<file path="src/rtl/mmu_banker_pkg.sv">
// mmu_pkg: register-map offsets, mirror address, ROM field codes and
// the common-area size lookup shared by the MMU banker blocks.
package mmu_pkg;

    localparam logic [15:0] MIRROR_BASE = 16'hFF00;
    localparam int          CR_OFS      = 0;
    localparam int          PCR_OFS     = 1;

    typedef enum logic [1:0] {
        ROM_SYS = 2'd0,
        ROM_INT = 2'd1,
        ROM_EXT = 2'd2,
        ROM_RAM = 2'd3
    } rom_fld_e;

    function automatic int mcr_ofs(input int npcr);
        return npcr + 1;
    endfunction

    function automatic int rcr_ofs(input int npcr);
        return npcr + 2;
    endfunction

    function automatic int pl_ofs(input int npcr, input int n);
        return npcr + 3 + 2 * n;
    endfunction

    function automatic int ph_ofs(input int npcr, input int n);
        return npcr + 4 + 2 * n;
    endfunction

    function automatic int xbr_ofs(input int npcr, input int nptr);
        return npcr + 3 + 2 * nptr;
    endfunction

    function automatic int vr_ofs(input int npcr, input int nptr);
        return npcr + 4 + 2 * nptr;
    endfunction

    // Common area size in 256-byte pages
    function automatic logic [7:0] common_pages(input logic [1:0] sz);
        logic [7:0] pages;
        case (sz)
            2'd0:    pages = 8'd4;
            2'd1:    pages = 8'd16;
            2'd2:    pages = 8'd32;
            default: pages = 8'd64;
        endcase
        return pages;
    endfunction

endpackage

</file>
<file path="src/rtl/mmu_banker_if.sv">
// mmu_banker_if: CPU-side bus of the MMU banker plus its translated
// outputs towards DRAM/ROM decode.
interface mmu_banker_if #(
    parameter int BANK_BITS = 2
);
    logic                 rw;
    logic [15:0]          addr;
    logic [7:0]           d_in;
    logic [7:0]           d_out;
    logic                 d_oe;
    logic [BANK_BITS-1:0] bank;
    logic [7:0]           ta_hi;
    logic                 io_sel;
    logic [2:0]           rom_sel;
    logic                 mmu_hit;
    logic [7:0]           mcr;

    modport master (
        output rw, addr, d_in,
        input  d_out, d_oe, bank, ta_hi,
        input  io_sel, rom_sel, mmu_hit, mcr
    );

    modport slave (
        input  rw, addr, d_in,
        output d_out, d_oe, bank, ta_hi,
        output io_sel, rom_sel, mmu_hit, mcr
    );
endinterface

</file>
<file path="src/rtl/mmu_banker_xlat.sv">
// mmu_xlat: combinational address translation and I/O / ROM select.
// Define MMU_SWAP_EN to enable the reverse (swap) page mapping.
module mmu_xlat
    import mmu_pkg::*;
#(
    parameter int NUM_PAGEPTR = 2,
    parameter int BANK_BITS   = 2
) (
    input  logic                                  i_rw,
    input  logic [15:0]                           i_addr,
    input  logic [5:0]                            i_cr,
    input  logic [3:0]                            i_rcr,
    input  logic [BANK_BITS-1:0]                  i_ebank,
    input  logic [NUM_PAGEPTR-1:0][7:0]           i_pl,
    input  logic [NUM_PAGEPTR-1:0][BANK_BITS-1:0] i_ph,
    input  logic                                  i_hit,
    output logic [BANK_BITS-1:0]                  o_bank,
    output logic [7:0]                            o_ta_hi,
    output logic                                  o_io_sel,
    output logic [2:0]                            o_rom_sel
);
    logic [7:0] w_hi;
    logic [7:0] w_pages;
    logic       w_com;
    logic       w_io;
    logic       w_ff0;

    assign w_hi    = i_addr[15:8];
    assign w_pages = common_pages(i_rcr[1:0]);
    // ~hi < pages is hi >= 256 - pages without a 9-bit subtract
    assign w_com   = (i_rcr[2] && (w_hi < w_pages))
                   || (i_rcr[3] && (~w_hi < w_pages));

    always_comb begin
        o_bank  = i_ebank;
        o_ta_hi = w_hi;
        if (w_com)
            o_bank = '0;
`ifdef MMU_SWAP_EN
        for (int n = 0; n < NUM_PAGEPTR; n++) begin
            if (w_hi == i_pl[n] && i_ebank == i_ph[n]) begin
                o_bank  = i_ebank;
                o_ta_hi = 8'(n);
            end
        end
`endif
        for (int n = 0; n < NUM_PAGEPTR; n++) begin
            if (w_hi == 8'(n)) begin
                o_bank  = i_ph[n];
                o_ta_hi = i_pl[n];
            end
        end
    end

    assign w_ff0    = (i_addr[15:4] == 12'hFF0);
    assign w_io     = ~i_cr[0] & (w_hi[7:4] == 4'hD) & ~i_hit;
    assign o_io_sel = w_io;

    assign o_rom_sel[0] = i_rw & ~i_hit & (w_hi[7:6] == 2'b01)
                        & ~i_cr[1];
    assign o_rom_sel[1] = i_rw & ~i_hit & (w_hi[7:6] == 2'b10)
                        & (rom_fld_e'(i_cr[3:2]) == ROM_SYS);
    assign o_rom_sel[2] = i_rw & ~i_hit & (w_hi[7:6] == 2'b11)
                        & (rom_fld_e'(i_cr[5:4]) == ROM_SYS)
                        & ~w_io & ~w_ff0;

endmodule

</file>
<file path="src/rtl/mmu_banker.sv">
// mmu_banker: MMU register file plus registered address translation.
// Optional macro MMU_SWAP_EN enables reverse page mapping (swap).
module mmu_banker
    import mmu_pkg::*;
#(
    parameter logic [15:0] BASE_ADDR   = 16'hD500,
    parameter int          NUM_PCR     = 4,
    parameter int          NUM_PAGEPTR = 2,
    parameter int          BANK_BITS   = 2,
    parameter logic [7:0]  VERSION     = 8'h20
) (
    input  logic        clk,
    input  logic        reset,
    mmu_banker_if.slave bus
);
    localparam int MCR_O = mcr_ofs(NUM_PCR);
    localparam int RCR_O = rcr_ofs(NUM_PCR);
    localparam int XBR_O = xbr_ofs(NUM_PCR, NUM_PAGEPTR);
    localparam int VR_O  = vr_ofs(NUM_PCR, NUM_PAGEPTR);

    logic [7:0]                            r_cr;
    logic [NUM_PCR:1][7:0]                 r_pcr;
    logic [7:0]                            r_mcr;
    logic [7:0]                            r_rcr;
    logic [7:0]                            r_xbr;
    logic [NUM_PAGEPTR-1:0][7:0]           r_pl;
    logic [NUM_PAGEPTR-1:0][7:0]           r_ph;
    logic [NUM_PAGEPTR-1:0][7:0]           r_lat;

    logic [BANK_BITS-1:0]                  r_bank;
    logic [7:0]                            r_ta_hi;
    logic                                  r_io_sel;
    logic [2:0]                            r_rom_sel;
    logic                                  r_mmu_hit;

    logic [15:0]                           w_wofs;
    logic [15:0]                           w_mofs;
    logic [7:0]                            w_ofs;
    logic                                  w_in_win;
    logic                                  w_in_mir;
    logic                                  w_hit;
    logic [7:0]                            w_rd;
    logic [BANK_BITS-1:0]                  w_ebank;
    logic [NUM_PAGEPTR-1:0][BANK_BITS-1:0] w_ph_b;
    logic [BANK_BITS-1:0]                  w_bank;
    logic [7:0]                            w_ta_hi;
    logic                                  w_io_sel;
    logic [2:0]                            w_rom_sel;

    // Main map lives in I/O space, so it disappears with CR[0]
    assign w_wofs   = bus.addr - BASE_ADDR;
    assign w_ofs    = w_wofs[7:0];
    assign w_in_win = (w_wofs[15:8] == 8'h00) && !r_cr[0];
    assign w_mofs   = bus.addr - MIRROR_BASE;
    assign w_in_mir = (w_mofs <= 16'(NUM_PCR));
    assign w_hit    = w_in_win | w_in_mir;

    generate
        if (BANK_BITS <= 2) begin : g_bank_lo
            assign w_ebank = r_cr[6 +: BANK_BITS];
        end else begin : g_bank_hi
            assign w_ebank = {r_xbr[BANK_BITS-3:0], r_cr[7:6]};
        end
    endgenerate

    always_comb begin
        for (int n = 0; n < NUM_PAGEPTR; n++)
            w_ph_b[n] = r_ph[n][BANK_BITS-1:0];
    end

    always_comb begin
        w_rd = 8'hFF;
        if (w_in_mir) begin
            w_rd = r_cr;
            for (int k = 1; k <= NUM_PCR; k++)
                if (w_mofs == 16'(k)) w_rd = r_pcr[k];
        end else if (w_in_win) begin
            if (w_ofs == 8'(CR_OFS)) w_rd = r_cr;
            for (int k = 1; k <= NUM_PCR; k++)
                if (w_ofs == 8'(PCR_OFS + k - 1)) w_rd = r_pcr[k];
            if (w_ofs == 8'(MCR_O)) w_rd = r_mcr;
            if (w_ofs == 8'(RCR_O)) w_rd = r_rcr;
            for (int n = 0; n < NUM_PAGEPTR; n++) begin
                if (w_ofs == 8'(pl_ofs(NUM_PCR, n))) w_rd = r_pl[n];
                if (w_ofs == 8'(ph_ofs(NUM_PCR, n))) w_rd = r_ph[n];
            end
            if (w_ofs == 8'(XBR_O)) w_rd = r_xbr;
            if (w_ofs == 8'(VR_O))  w_rd = VERSION;
        end
    end

    always_ff @(posedge clk or posedge reset) begin
        if (reset) begin
            r_cr  <= '0;
            r_pcr <= '0;
            r_mcr <= '0;
            r_rcr <= '0;
            r_xbr <= '0;
            r_ph  <= '0;
            r_lat <= '0;
            for (int n = 0; n < NUM_PAGEPTR; n++)
                r_pl[n] <= 8'(n);
        end else if (!bus.rw) begin
            if (w_in_mir) begin
                if (w_mofs == 16'd0) r_cr <= bus.d_in;
                for (int k = 1; k <= NUM_PCR; k++)
                    if (w_mofs == 16'(k)) r_cr <= r_pcr[k];
            end else if (w_in_win) begin
                if (w_ofs == 8'(CR_OFS)) r_cr <= bus.d_in;
                for (int k = 1; k <= NUM_PCR; k++)
                    if (w_ofs == 8'(PCR_OFS + k - 1)) r_pcr[k] <= bus.d_in;
                if (w_ofs == 8'(MCR_O)) r_mcr <= bus.d_in;
                if (w_ofs == 8'(RCR_O)) r_rcr <= bus.d_in;
                // PnH stages in a latch and commits with PnL
                for (int n = 0; n < NUM_PAGEPTR; n++) begin
                    if (w_ofs == 8'(pl_ofs(NUM_PCR, n))) begin
                        r_pl[n] <= bus.d_in;
                        r_ph[n] <= r_lat[n];
                    end
                    if (w_ofs == 8'(ph_ofs(NUM_PCR, n)))
                        r_lat[n] <= bus.d_in;
                end
                if (w_ofs == 8'(XBR_O)) r_xbr <= bus.d_in;
            end
        end
    end

    mmu_xlat #(
        .NUM_PAGEPTR (NUM_PAGEPTR),
        .BANK_BITS   (BANK_BITS)
    ) u_xlat (
        .i_rw      (bus.rw),
        .i_addr    (bus.addr),
        .i_cr      (r_cr[5:0]),
        .i_rcr     (r_rcr[3:0]),
        .i_ebank   (w_ebank),
        .i_pl      (r_pl),
        .i_ph      (w_ph_b),
        .i_hit     (w_hit),
        .o_bank    (w_bank),
        .o_ta_hi   (w_ta_hi),
        .o_io_sel  (w_io_sel),
        .o_rom_sel (w_rom_sel)
    );

    always_ff @(posedge clk or posedge reset) begin
        if (reset) begin
            r_bank    <= '0;
            r_ta_hi   <= '0;
            r_io_sel  <= 1'b0;
            r_rom_sel <= '0;
            r_mmu_hit <= 1'b0;
        end else begin
            r_bank    <= w_bank;
            r_ta_hi   <= w_ta_hi;
            r_io_sel  <= w_io_sel;
            r_rom_sel <= w_rom_sel;
            r_mmu_hit <= w_hit;
        end
    end

    assign bus.d_out   = w_rd;
    assign bus.d_oe    = bus.rw & w_hit;
    assign bus.bank    = r_bank;
    assign bus.ta_hi   = r_ta_hi;
    assign bus.io_sel  = r_io_sel;
    assign bus.rom_sel = r_rom_sel;
    assign bus.mmu_hit = r_mmu_hit;
    assign bus.mcr     = r_mcr;

endmodule

</file>
<file path="src/flat_wrapper.sv">
// flat-port wrapper written by rule: the top's interface ports become plain ports
module mmu_banker_flat import mmu_pkg::*;
#(
    parameter logic [15:0] BASE_ADDR   = 16'hD500,
    parameter int          NUM_PCR     = 4,
    parameter int          NUM_PAGEPTR = 2,
    parameter int          BANK_BITS   = 2,
    parameter logic [7:0]  VERSION     = 8'h20
)
  (clk, reset, bus_rw, bus_addr, bus_d_in, bus_d_out, bus_d_oe, bus_bank, bus_ta_hi, bus_io_sel, bus_rom_sel, bus_mmu_hit, bus_mcr);
  mmu_banker_if #(.BANK_BITS(BANK_BITS)) bus_i ();
  input  logic clk;
  input  logic reset;
  input wire logic [$bits(bus_i.rw)-1:0] bus_rw;
  input wire logic [$bits(bus_i.addr)-1:0] bus_addr;
  input wire logic [$bits(bus_i.d_in)-1:0] bus_d_in;
  output wire logic [$bits(bus_i.d_out)-1:0] bus_d_out;
  output wire logic [$bits(bus_i.d_oe)-1:0] bus_d_oe;
  output wire logic [$bits(bus_i.bank)-1:0] bus_bank;
  output wire logic [$bits(bus_i.ta_hi)-1:0] bus_ta_hi;
  output wire logic [$bits(bus_i.io_sel)-1:0] bus_io_sel;
  output wire logic [$bits(bus_i.rom_sel)-1:0] bus_rom_sel;
  output wire logic [$bits(bus_i.mmu_hit)-1:0] bus_mmu_hit;
  output wire logic [$bits(bus_i.mcr)-1:0] bus_mcr;
  assign bus_i.rw = bus_rw;
  assign bus_i.addr = bus_addr;
  assign bus_i.d_in = bus_d_in;
  assign bus_d_out = bus_i.d_out;
  assign bus_d_oe = bus_i.d_oe;
  assign bus_bank = bus_i.bank;
  assign bus_ta_hi = bus_i.ta_hi;
  assign bus_io_sel = bus_i.io_sel;
  assign bus_rom_sel = bus_i.rom_sel;
  assign bus_mmu_hit = bus_i.mmu_hit;
  assign bus_mcr = bus_i.mcr;
  mmu_banker #(.BASE_ADDR(BASE_ADDR), .NUM_PCR(NUM_PCR), .NUM_PAGEPTR(NUM_PAGEPTR), .BANK_BITS(BANK_BITS), .VERSION(VERSION)) u_core (.clk(clk), .reset(reset), .bus(bus_i));
endmodule
</file>
<file path="config.mk">
export PLATFORM = asap7
export DESIGN_NAME = mmu_banker_flat
export DESIGN_NICKNAME = d
export VERILOG_FILES = /design/src/rtl/mmu_banker_pkg.sv /design/src/rtl/mmu_banker_if.sv /design/src/rtl/mmu_banker_xlat.sv /design/src/rtl/mmu_banker.sv /design/src/flat_wrapper.sv
export SDC_FILE = /design/constraint.sdc
export NUM_CORES = 1
export LEC_CHECK = 0
export BUFFER_PORTS_ARGS = -buffer_cell BUFx2_ASAP7_75t_R
export CAP_MARGIN = 25
export CORE_MARGIN = 2
export CORE_UTILIZATION = 50
export CORNER = TC
export DETAILED_ROUTE_END_ITERATION = 16
export PLACE_DENSITY_LB_ADDON = 0.05
export SYNTH_ARGS = -nofsm -noshare
export SYNTH_HDL_FRONTEND = slang
export SYNTH_HIERARCHICAL = 1
export SYNTH_MINIMUM_KEEP_SIZE = 0
export SYNTH_SLANG_ARGS = --single-unit
</file>
<file path="constraint.sdc">
# times in ps, capacitances in fF
create_clock -name clk -period 610 [get_ports clk]
set_clock_uncertainty 10 [all_clocks]
set_input_delay 91.5 -clock clk [delete_from_list [all_inputs] [get_ports clk]]
set_output_delay 91.5 -clock clk [all_outputs]
set_load 0.5 [all_outputs]
</file>
# After elaboration in Yosys (flattened, before gate mapping)
# Index checks and enable logic that the tools add are counted.
[totals] reg_bits=127 in_bits=27 output_inout_bits=32 elab_cells=129
[op_classes] addsub=2 n_lt_le_gt_ge=3 eq_ne=25 n_mux=33 bitwise_logic=21 n_reduce_logical=26
[ops] operator="8-bit 2-to-1 mux" n=29
[ops] operator="4-bit AND reduction" n=12
[ops] operator="8-bit by 4-bit equality test with 1-bit output (second input constant)" n=5
[ops] operator="16-bit by 2-bit equality test with 1-bit output (second input constant)" n=2
[ops] operator="8-bit by 3-bit equality test with 1-bit output (second input constant)" n=4
[ops] operator="16-bit subtractor (second input constant)" n=2
[ops] operator="8-bit zero test" n=3
[ops] operator="7-bit one-hot mux with 3 select lines" n=1
[ops] operator="16-bit by 1-bit equality test with 1-bit output (second input constant)" n=1
[ops] operator="16-bit by 3-bit equality test with 1-bit output (second input constant)" n=1
[ops] operator="8-bit by 1-bit equality test with 1-bit output (second input constant)" n=2
[ops] operator="8-bit by 2-bit equality test with 1-bit output (second input constant)" n=2
[ops] operator="16-bit by 3-bit less-or-equal comparator with 1-bit output (second input constant)" n=1
[ops] operator="16-bit zero test" n=1
[ops] operator="8-bit < comparator" n=2
[ops] operator="1-bit bitwise AND" n=12
[ops] operator="12-bit equality test (second input constant)" n=1
[ops] operator="8-bit NOT" n=1
[ops] operator="1-bit NOT" n=7
[ops] operator="2-bit equality test (second input constant)" n=3
[ops] operator="2-bit zero test" n=3
[ops] operator="2-bit 2-to-1 mux" n=3
[ops] operator="6-bit != test (second input constant)" n=1
[ops] operator="2-bit by 1-bit equality test with 1-bit output (second input constant)" n=2
[ops] operator="6 further kinds" n=9

# Depth between registers and ports, before layout
[depth] word_depth=17 ltp_mapped=9

# Modules after synthesis
# Netlist, hierarchy kept.
[modules_own_cells] mod="mmu_banker" instances=1 cells_per_inst=758 area_each_um2=105.195 seq_area_each_um2=48.143
[modules_own_cells] mod="mmu_xlat" instances=1 cells_per_inst=58 area_each_um2=5.628 seq_area_each_um2=0.000

# Worst setup path after synthesis
# OpenSTA, ideal clock, no wires.
[synth_path] path_type="input port to output port" from="in bus_addr[5]" to="out bus_d_out[2]" arrival_time_ps=356.9 path_slack_ps=151.6 stages=9 n_path_buf=3 cell_sequence="OR4x1 -> BUFx6f -> OR4x1 -> BUFx6f -> OR2x6 -> BUFx6f -> OA211x2 -> OR3x1 -> AO221x1"
[synth_via] elab_chain_len=17
[synth_rtl] element="from (decl)" line_no="flat_wrapper.sv:15" source="input wire logic [$bits(bus_i.addr)-1:0] bus_addr;"
[synth_rtl] element="16-bit subtractor" line_no="mmu_banker.sv:51" source="assign w_wofs = bus.addr - BASE_ADDR;"
[synth_rtl] element="8-bit zero test" line_no="mmu_banker.sv:78" source="if (w_ofs == 8'(CR_OFS)) w_rd = r_cr;"
[synth_rtl] element="8-bit 2-to-1 mux" line_no="mmu_banker.sv:78"
[synth_rtl] element="8-bit 2-to-1 mux (4 in a row)" line_no="mmu_banker.sv:80" source="if (w_ofs == 8'(PCR_OFS + k - 1)) w_rd = r_pcr[k];"
[synth_rtl] element="8-bit 2-to-1 mux" line_no="mmu_banker.sv:81" source="if (w_ofs == 8'(MCR_O)) w_rd = r_mcr;"
[synth_rtl] element="8-bit 2-to-1 mux" line_no="mmu_banker.sv:82" source="if (w_ofs == 8'(RCR_O)) w_rd = r_rcr;"
[synth_rtl] element="8-bit 2-to-1 mux" line_no="mmu_banker.sv:84" source="if (w_ofs == 8'(pl_ofs(NUM_PCR, n))) w_rd = r_pl[n];"
[synth_rtl] element="8-bit 2-to-1 mux" line_no="mmu_banker.sv:85" source="if (w_ofs == 8'(ph_ofs(NUM_PCR, n))) w_rd = r_ph[n];"
[synth_rtl] element="8-bit 2-to-1 mux" line_no="mmu_banker.sv:84"
[synth_rtl] element="8-bit 2-to-1 mux" line_no="mmu_banker.sv:85"
[synth_rtl] element="8-bit 2-to-1 mux" line_no="mmu_banker.sv:87" source="if (w_ofs == 8'(XBR_O)) w_rd = r_xbr;"
[synth_rtl] element="8-bit 2-to-1 mux" line_no="mmu_banker.sv:88" source="if (w_ofs == 8'(VR_O)) w_rd = VERSION;"
[synth_rtl] element="8-bit 2-to-1 mux" line_no="mmu_banker.sv:77" source="end else if (w_in_win) begin"
[synth_rtl] element="8-bit 2-to-1 mux *" line_no="mmu_banker.sv:73" source="if (w_in_mir) begin"
[synth_rtl] element="to (decl)" line_no="flat_wrapper.sv:17" source="output wire logic [$bits(bus_i.d_out)-1:0] bus_d_out;"
# Mark *: on every way between the ends. The rest lies on a longest branch, timed or not.

# Final worst setup path
[layout_path] from="in bus_addr[5]" to="out bus_d_out[6]"
# Same word-level chain as after synthesis.

==> impl_metrics.py <==
metrics = {
    "cells_and_area": {
        "mostFrequentLayoutCells": "144 x OA21x2, 127 x DFFASRHQNx1, 127 x TIEHIx1",
        "syn_to_final_growth_pct": 13.0,
        "instances_no_fill": 1088,
        "final_area_um2": 125,
        "layout-drive-gt1-share_pct": 32.9,
        "antenna_cells": 0,
        "layout.nets": 995,
        "final_common_cell": "OA21x2",
    },
    "routing": {
        "drtAntennaViolNets": 0,
        "wirelength_mm": 2.89,
        "drc_errors": 0,
        "post_drt_wl_per_cell_um": 2.65,
        "drt-initial-drc-count": 262,
        "dr.pass1.iters": 4,
        "detail_route.vias_per_cell": 7.74,
        "vias": 8425,
    },
    "clocking": {
        "cts_resized": 0,
        "cts_buffers": 17,
        "ctsHoldBuffers": 0,
        "clk_pin_slew_worst_paths_ps": 15,
        "cts-root-buf": "BUFx4",
        "cts_setup_buffers": 0,
        "cts_tree": "built",
        "cts_buffer_depth": 2,
        "clk_latency_ps": 86,
        "htreeDepth": 4,
        "clock_sinks": 127,
    },
    "grt": {
        "grt_pass1_wl_mm": 4.28,
        "gr-total-overflow": 0,
        "track_usage_pct": 9.57,
        "grt_max_degree": 68,
        "grt_pass1_vias": 7135,
    },
    "floorplanning": {
        "floorplan.rows": 54,
        "dieArea_um2": 357,
        "initial_utilization_pct": 51.4,
        "die_h_um": 18.9,
        "core_um2": 216,
        "io_pins": 59,
        "die_w_um": 18.9,
    },
    "power_and_ir_drop": {
        "peakVddDrop_mv": 1.73,
        "powerDensity_nw_per_um2": 3960,
        "total_power_uw": 496,
        "p_leak_uw": 0.110,
    },
    "logic_synthesis": {
        "synth_warnings": 34,
        "yosysSeqAreaShare_pct": 43.4,
        "synth_area_leaders": "DFFASRHQNx1 43%, OA21x2 13%, NAND2x1 7.9%",
        "synth_xor_xnor_area_share_pct": 0,
        "synthesis.area_um2": 111,
        "yosys.area_share.simple_pct": 21.7,
        "synth_top_area_share_pct": 43.4,
        "synth_top_cell_by_area": "DFFASRHQNx1",
        "async_flop_share_pct": 100,
        "synthFlopType": "DFFASRHQNx1",
        "yosysUniqueCellTypes": 40,
        "synth_seq_cells": 127,
        "netlist_instances": 816,
        "synth_compound_area_share_pct": 26.5,
        "avgSynthCellArea_um2": 0.136,
        "synth_comb_area_leader": "compound AO/OA/AOI/OAI gates",
        "yosys.area_share.adder_pct": 0,
    },
    "outcome": {
        "status": "finished clean",
    },
    "sta": {
        "period_needed_ps": 538,
        "rsz0062_at_grt": "no",
        "setup_viol": 0,
        "maxSlewViolCount": 0,
        "fin_crit_sh_pct": 88.3,
        "slew_headroom_pct": 22.3,
        "fmax_mhz": 1860,
        "layout_setup_ws_ps": 71.6,
        "finalSetupTns_ps": 0,
        "worstMarginPinSlew_ps": 249,
        "hold_violations": 0,
    },
    "hold_path": {
        "hp-class": "in -> reg",
    },
    "worst_setup_path": {
        "critical_path_required_ps": 508,
        "path_delay_family": "simple AND/OR/NAND/NOR gates",
        "crit_buf_inv": 2,
        "crit_type": "in -> out",
        "critPathArrivalTime_ps": 437,
        "startpoint_type": "primary input",
        "crit_chain": "BUFx2 -> OR4x1 -> OR3x1 -> OR3x1 -> OA222x2 -> AND4x1 -> AO221x1 -> BUFx2",
        "slowest_delay_ps": 73,
        "end_kind": "primary output",
        "crit_path_max_fanout": 14,
        "slowest_stage": "OR4x1",
    },
    "placed_design": {
        "dpl.hpwl_mm": 2.11,
        "place_inst": 1057,
        "pre_cts_ws_ps": 76.4,
        "place.gp.congestion": 0.608,
        "place_area_um2": 120,
        "port_buffers": 58,
    },
    "run": {
        "maxCapViolCount": 0,
    },
}
[cells by family (layout without fill, tap and decap cells)]
| kind of cell | count (synthesis) | count (layout) |
|---|---|---|
| buffers and inverters | 162 | 200 |
| AOI/OAI and AO/OA | 265 | 265 |
| and+or+nand+nor | 261 | 261 |
| other | 1 | 127 |
| DFF | 127 | 127 |
[Yosys cell counts (all sizes together), types with 17 or more instances]
cell type / count
AND2: 19
AO21: 29
AOI21: 17
BUF: 59
DFFASRHQN: 127
INV: 103
NAND2: 101
NOR2: 24
OA21: 144
OA211: 17
OR2: 20
OR3: 46
OR4: 19
[power by group]
group / switching [µW] / internal [µW]
sequential: 0.342 / 194
clock: 111 / 154
combinational: 26.3 / 10.4
[per-stage QoR]
step / hold WS [ps] / utilization, %
detailed placement: 49.2 / 55.5
floorplan: 45.3 / -
global route: 22.9 / 58.1
finish: 27.1 / 58.1
global placement: 48.3 / 55.5
CTS: 24.7 / 58.1
[final cells by class]
class / count / area [µm²]
Multi-Input combinational cell: 526 / 53.4
Inverter: 103 / 4.56
Clock inverter: 9 / 1.08
Tap cell: 108 / 3.15
Timing Repair Buffer: 66 / 4.99
Clock buffer: 22 / 4.33
Tie cell: 127 / 5.55
Sequential cell: 127 / 48.1
Fill cell: 1160 / 90.5
[worst paths after layout]
check | start | endpoint | slack, ps | cells past startpoint
max | bus_addr[5] | bus_d_out[6] | 72 | 8
min | bus_addr[14] | u_core/bus.rom_sel[0] | 27 | 2
max reg2reg | u_core/r_cr[0] | u_core/r_ph[6] | 221 | 6
min reg2reg | u_core/r_lat[10] | u_core/r_ph[10] | 46 | 1
max in group asynchronous | reset | u_core/r_pcr[30] | 437 | 3
min in group asynchronous | reset | u_core/r_lat[7] | 28 | 2
[layer usage]
metal | GRT usage [%] | wire length [µm] | part of all wire [%]
M7 | 0 | 0 | 0
M6 | 0 | 0 | 0
M5 | 1.92 | 50 | 1.7
M2 | 24.0 | 1110 | 38
M4 | 3.70 | 414 | 14
M3 | 17.4 | 1320 | 46
[registers in the layout (all words and copies together) (netlist names)]
signal	count
u_core/bus.bank	2
u_core/bus.io_sel	1
u_core/bus.mcr	8
u_core/bus.mmu_hit	1
u_core/bus.rom_sel	3
u_core/bus.ta_hi	8
u_core/r_cr	8
u_core/r_lat	16
u_core/r_pcr	32
u_core/r_ph	16
u_core/r_pl	16
u_core/r_rcr	8
u_core/r_xbr	8
No activity file was read; power rests on OpenSTA's default activity.
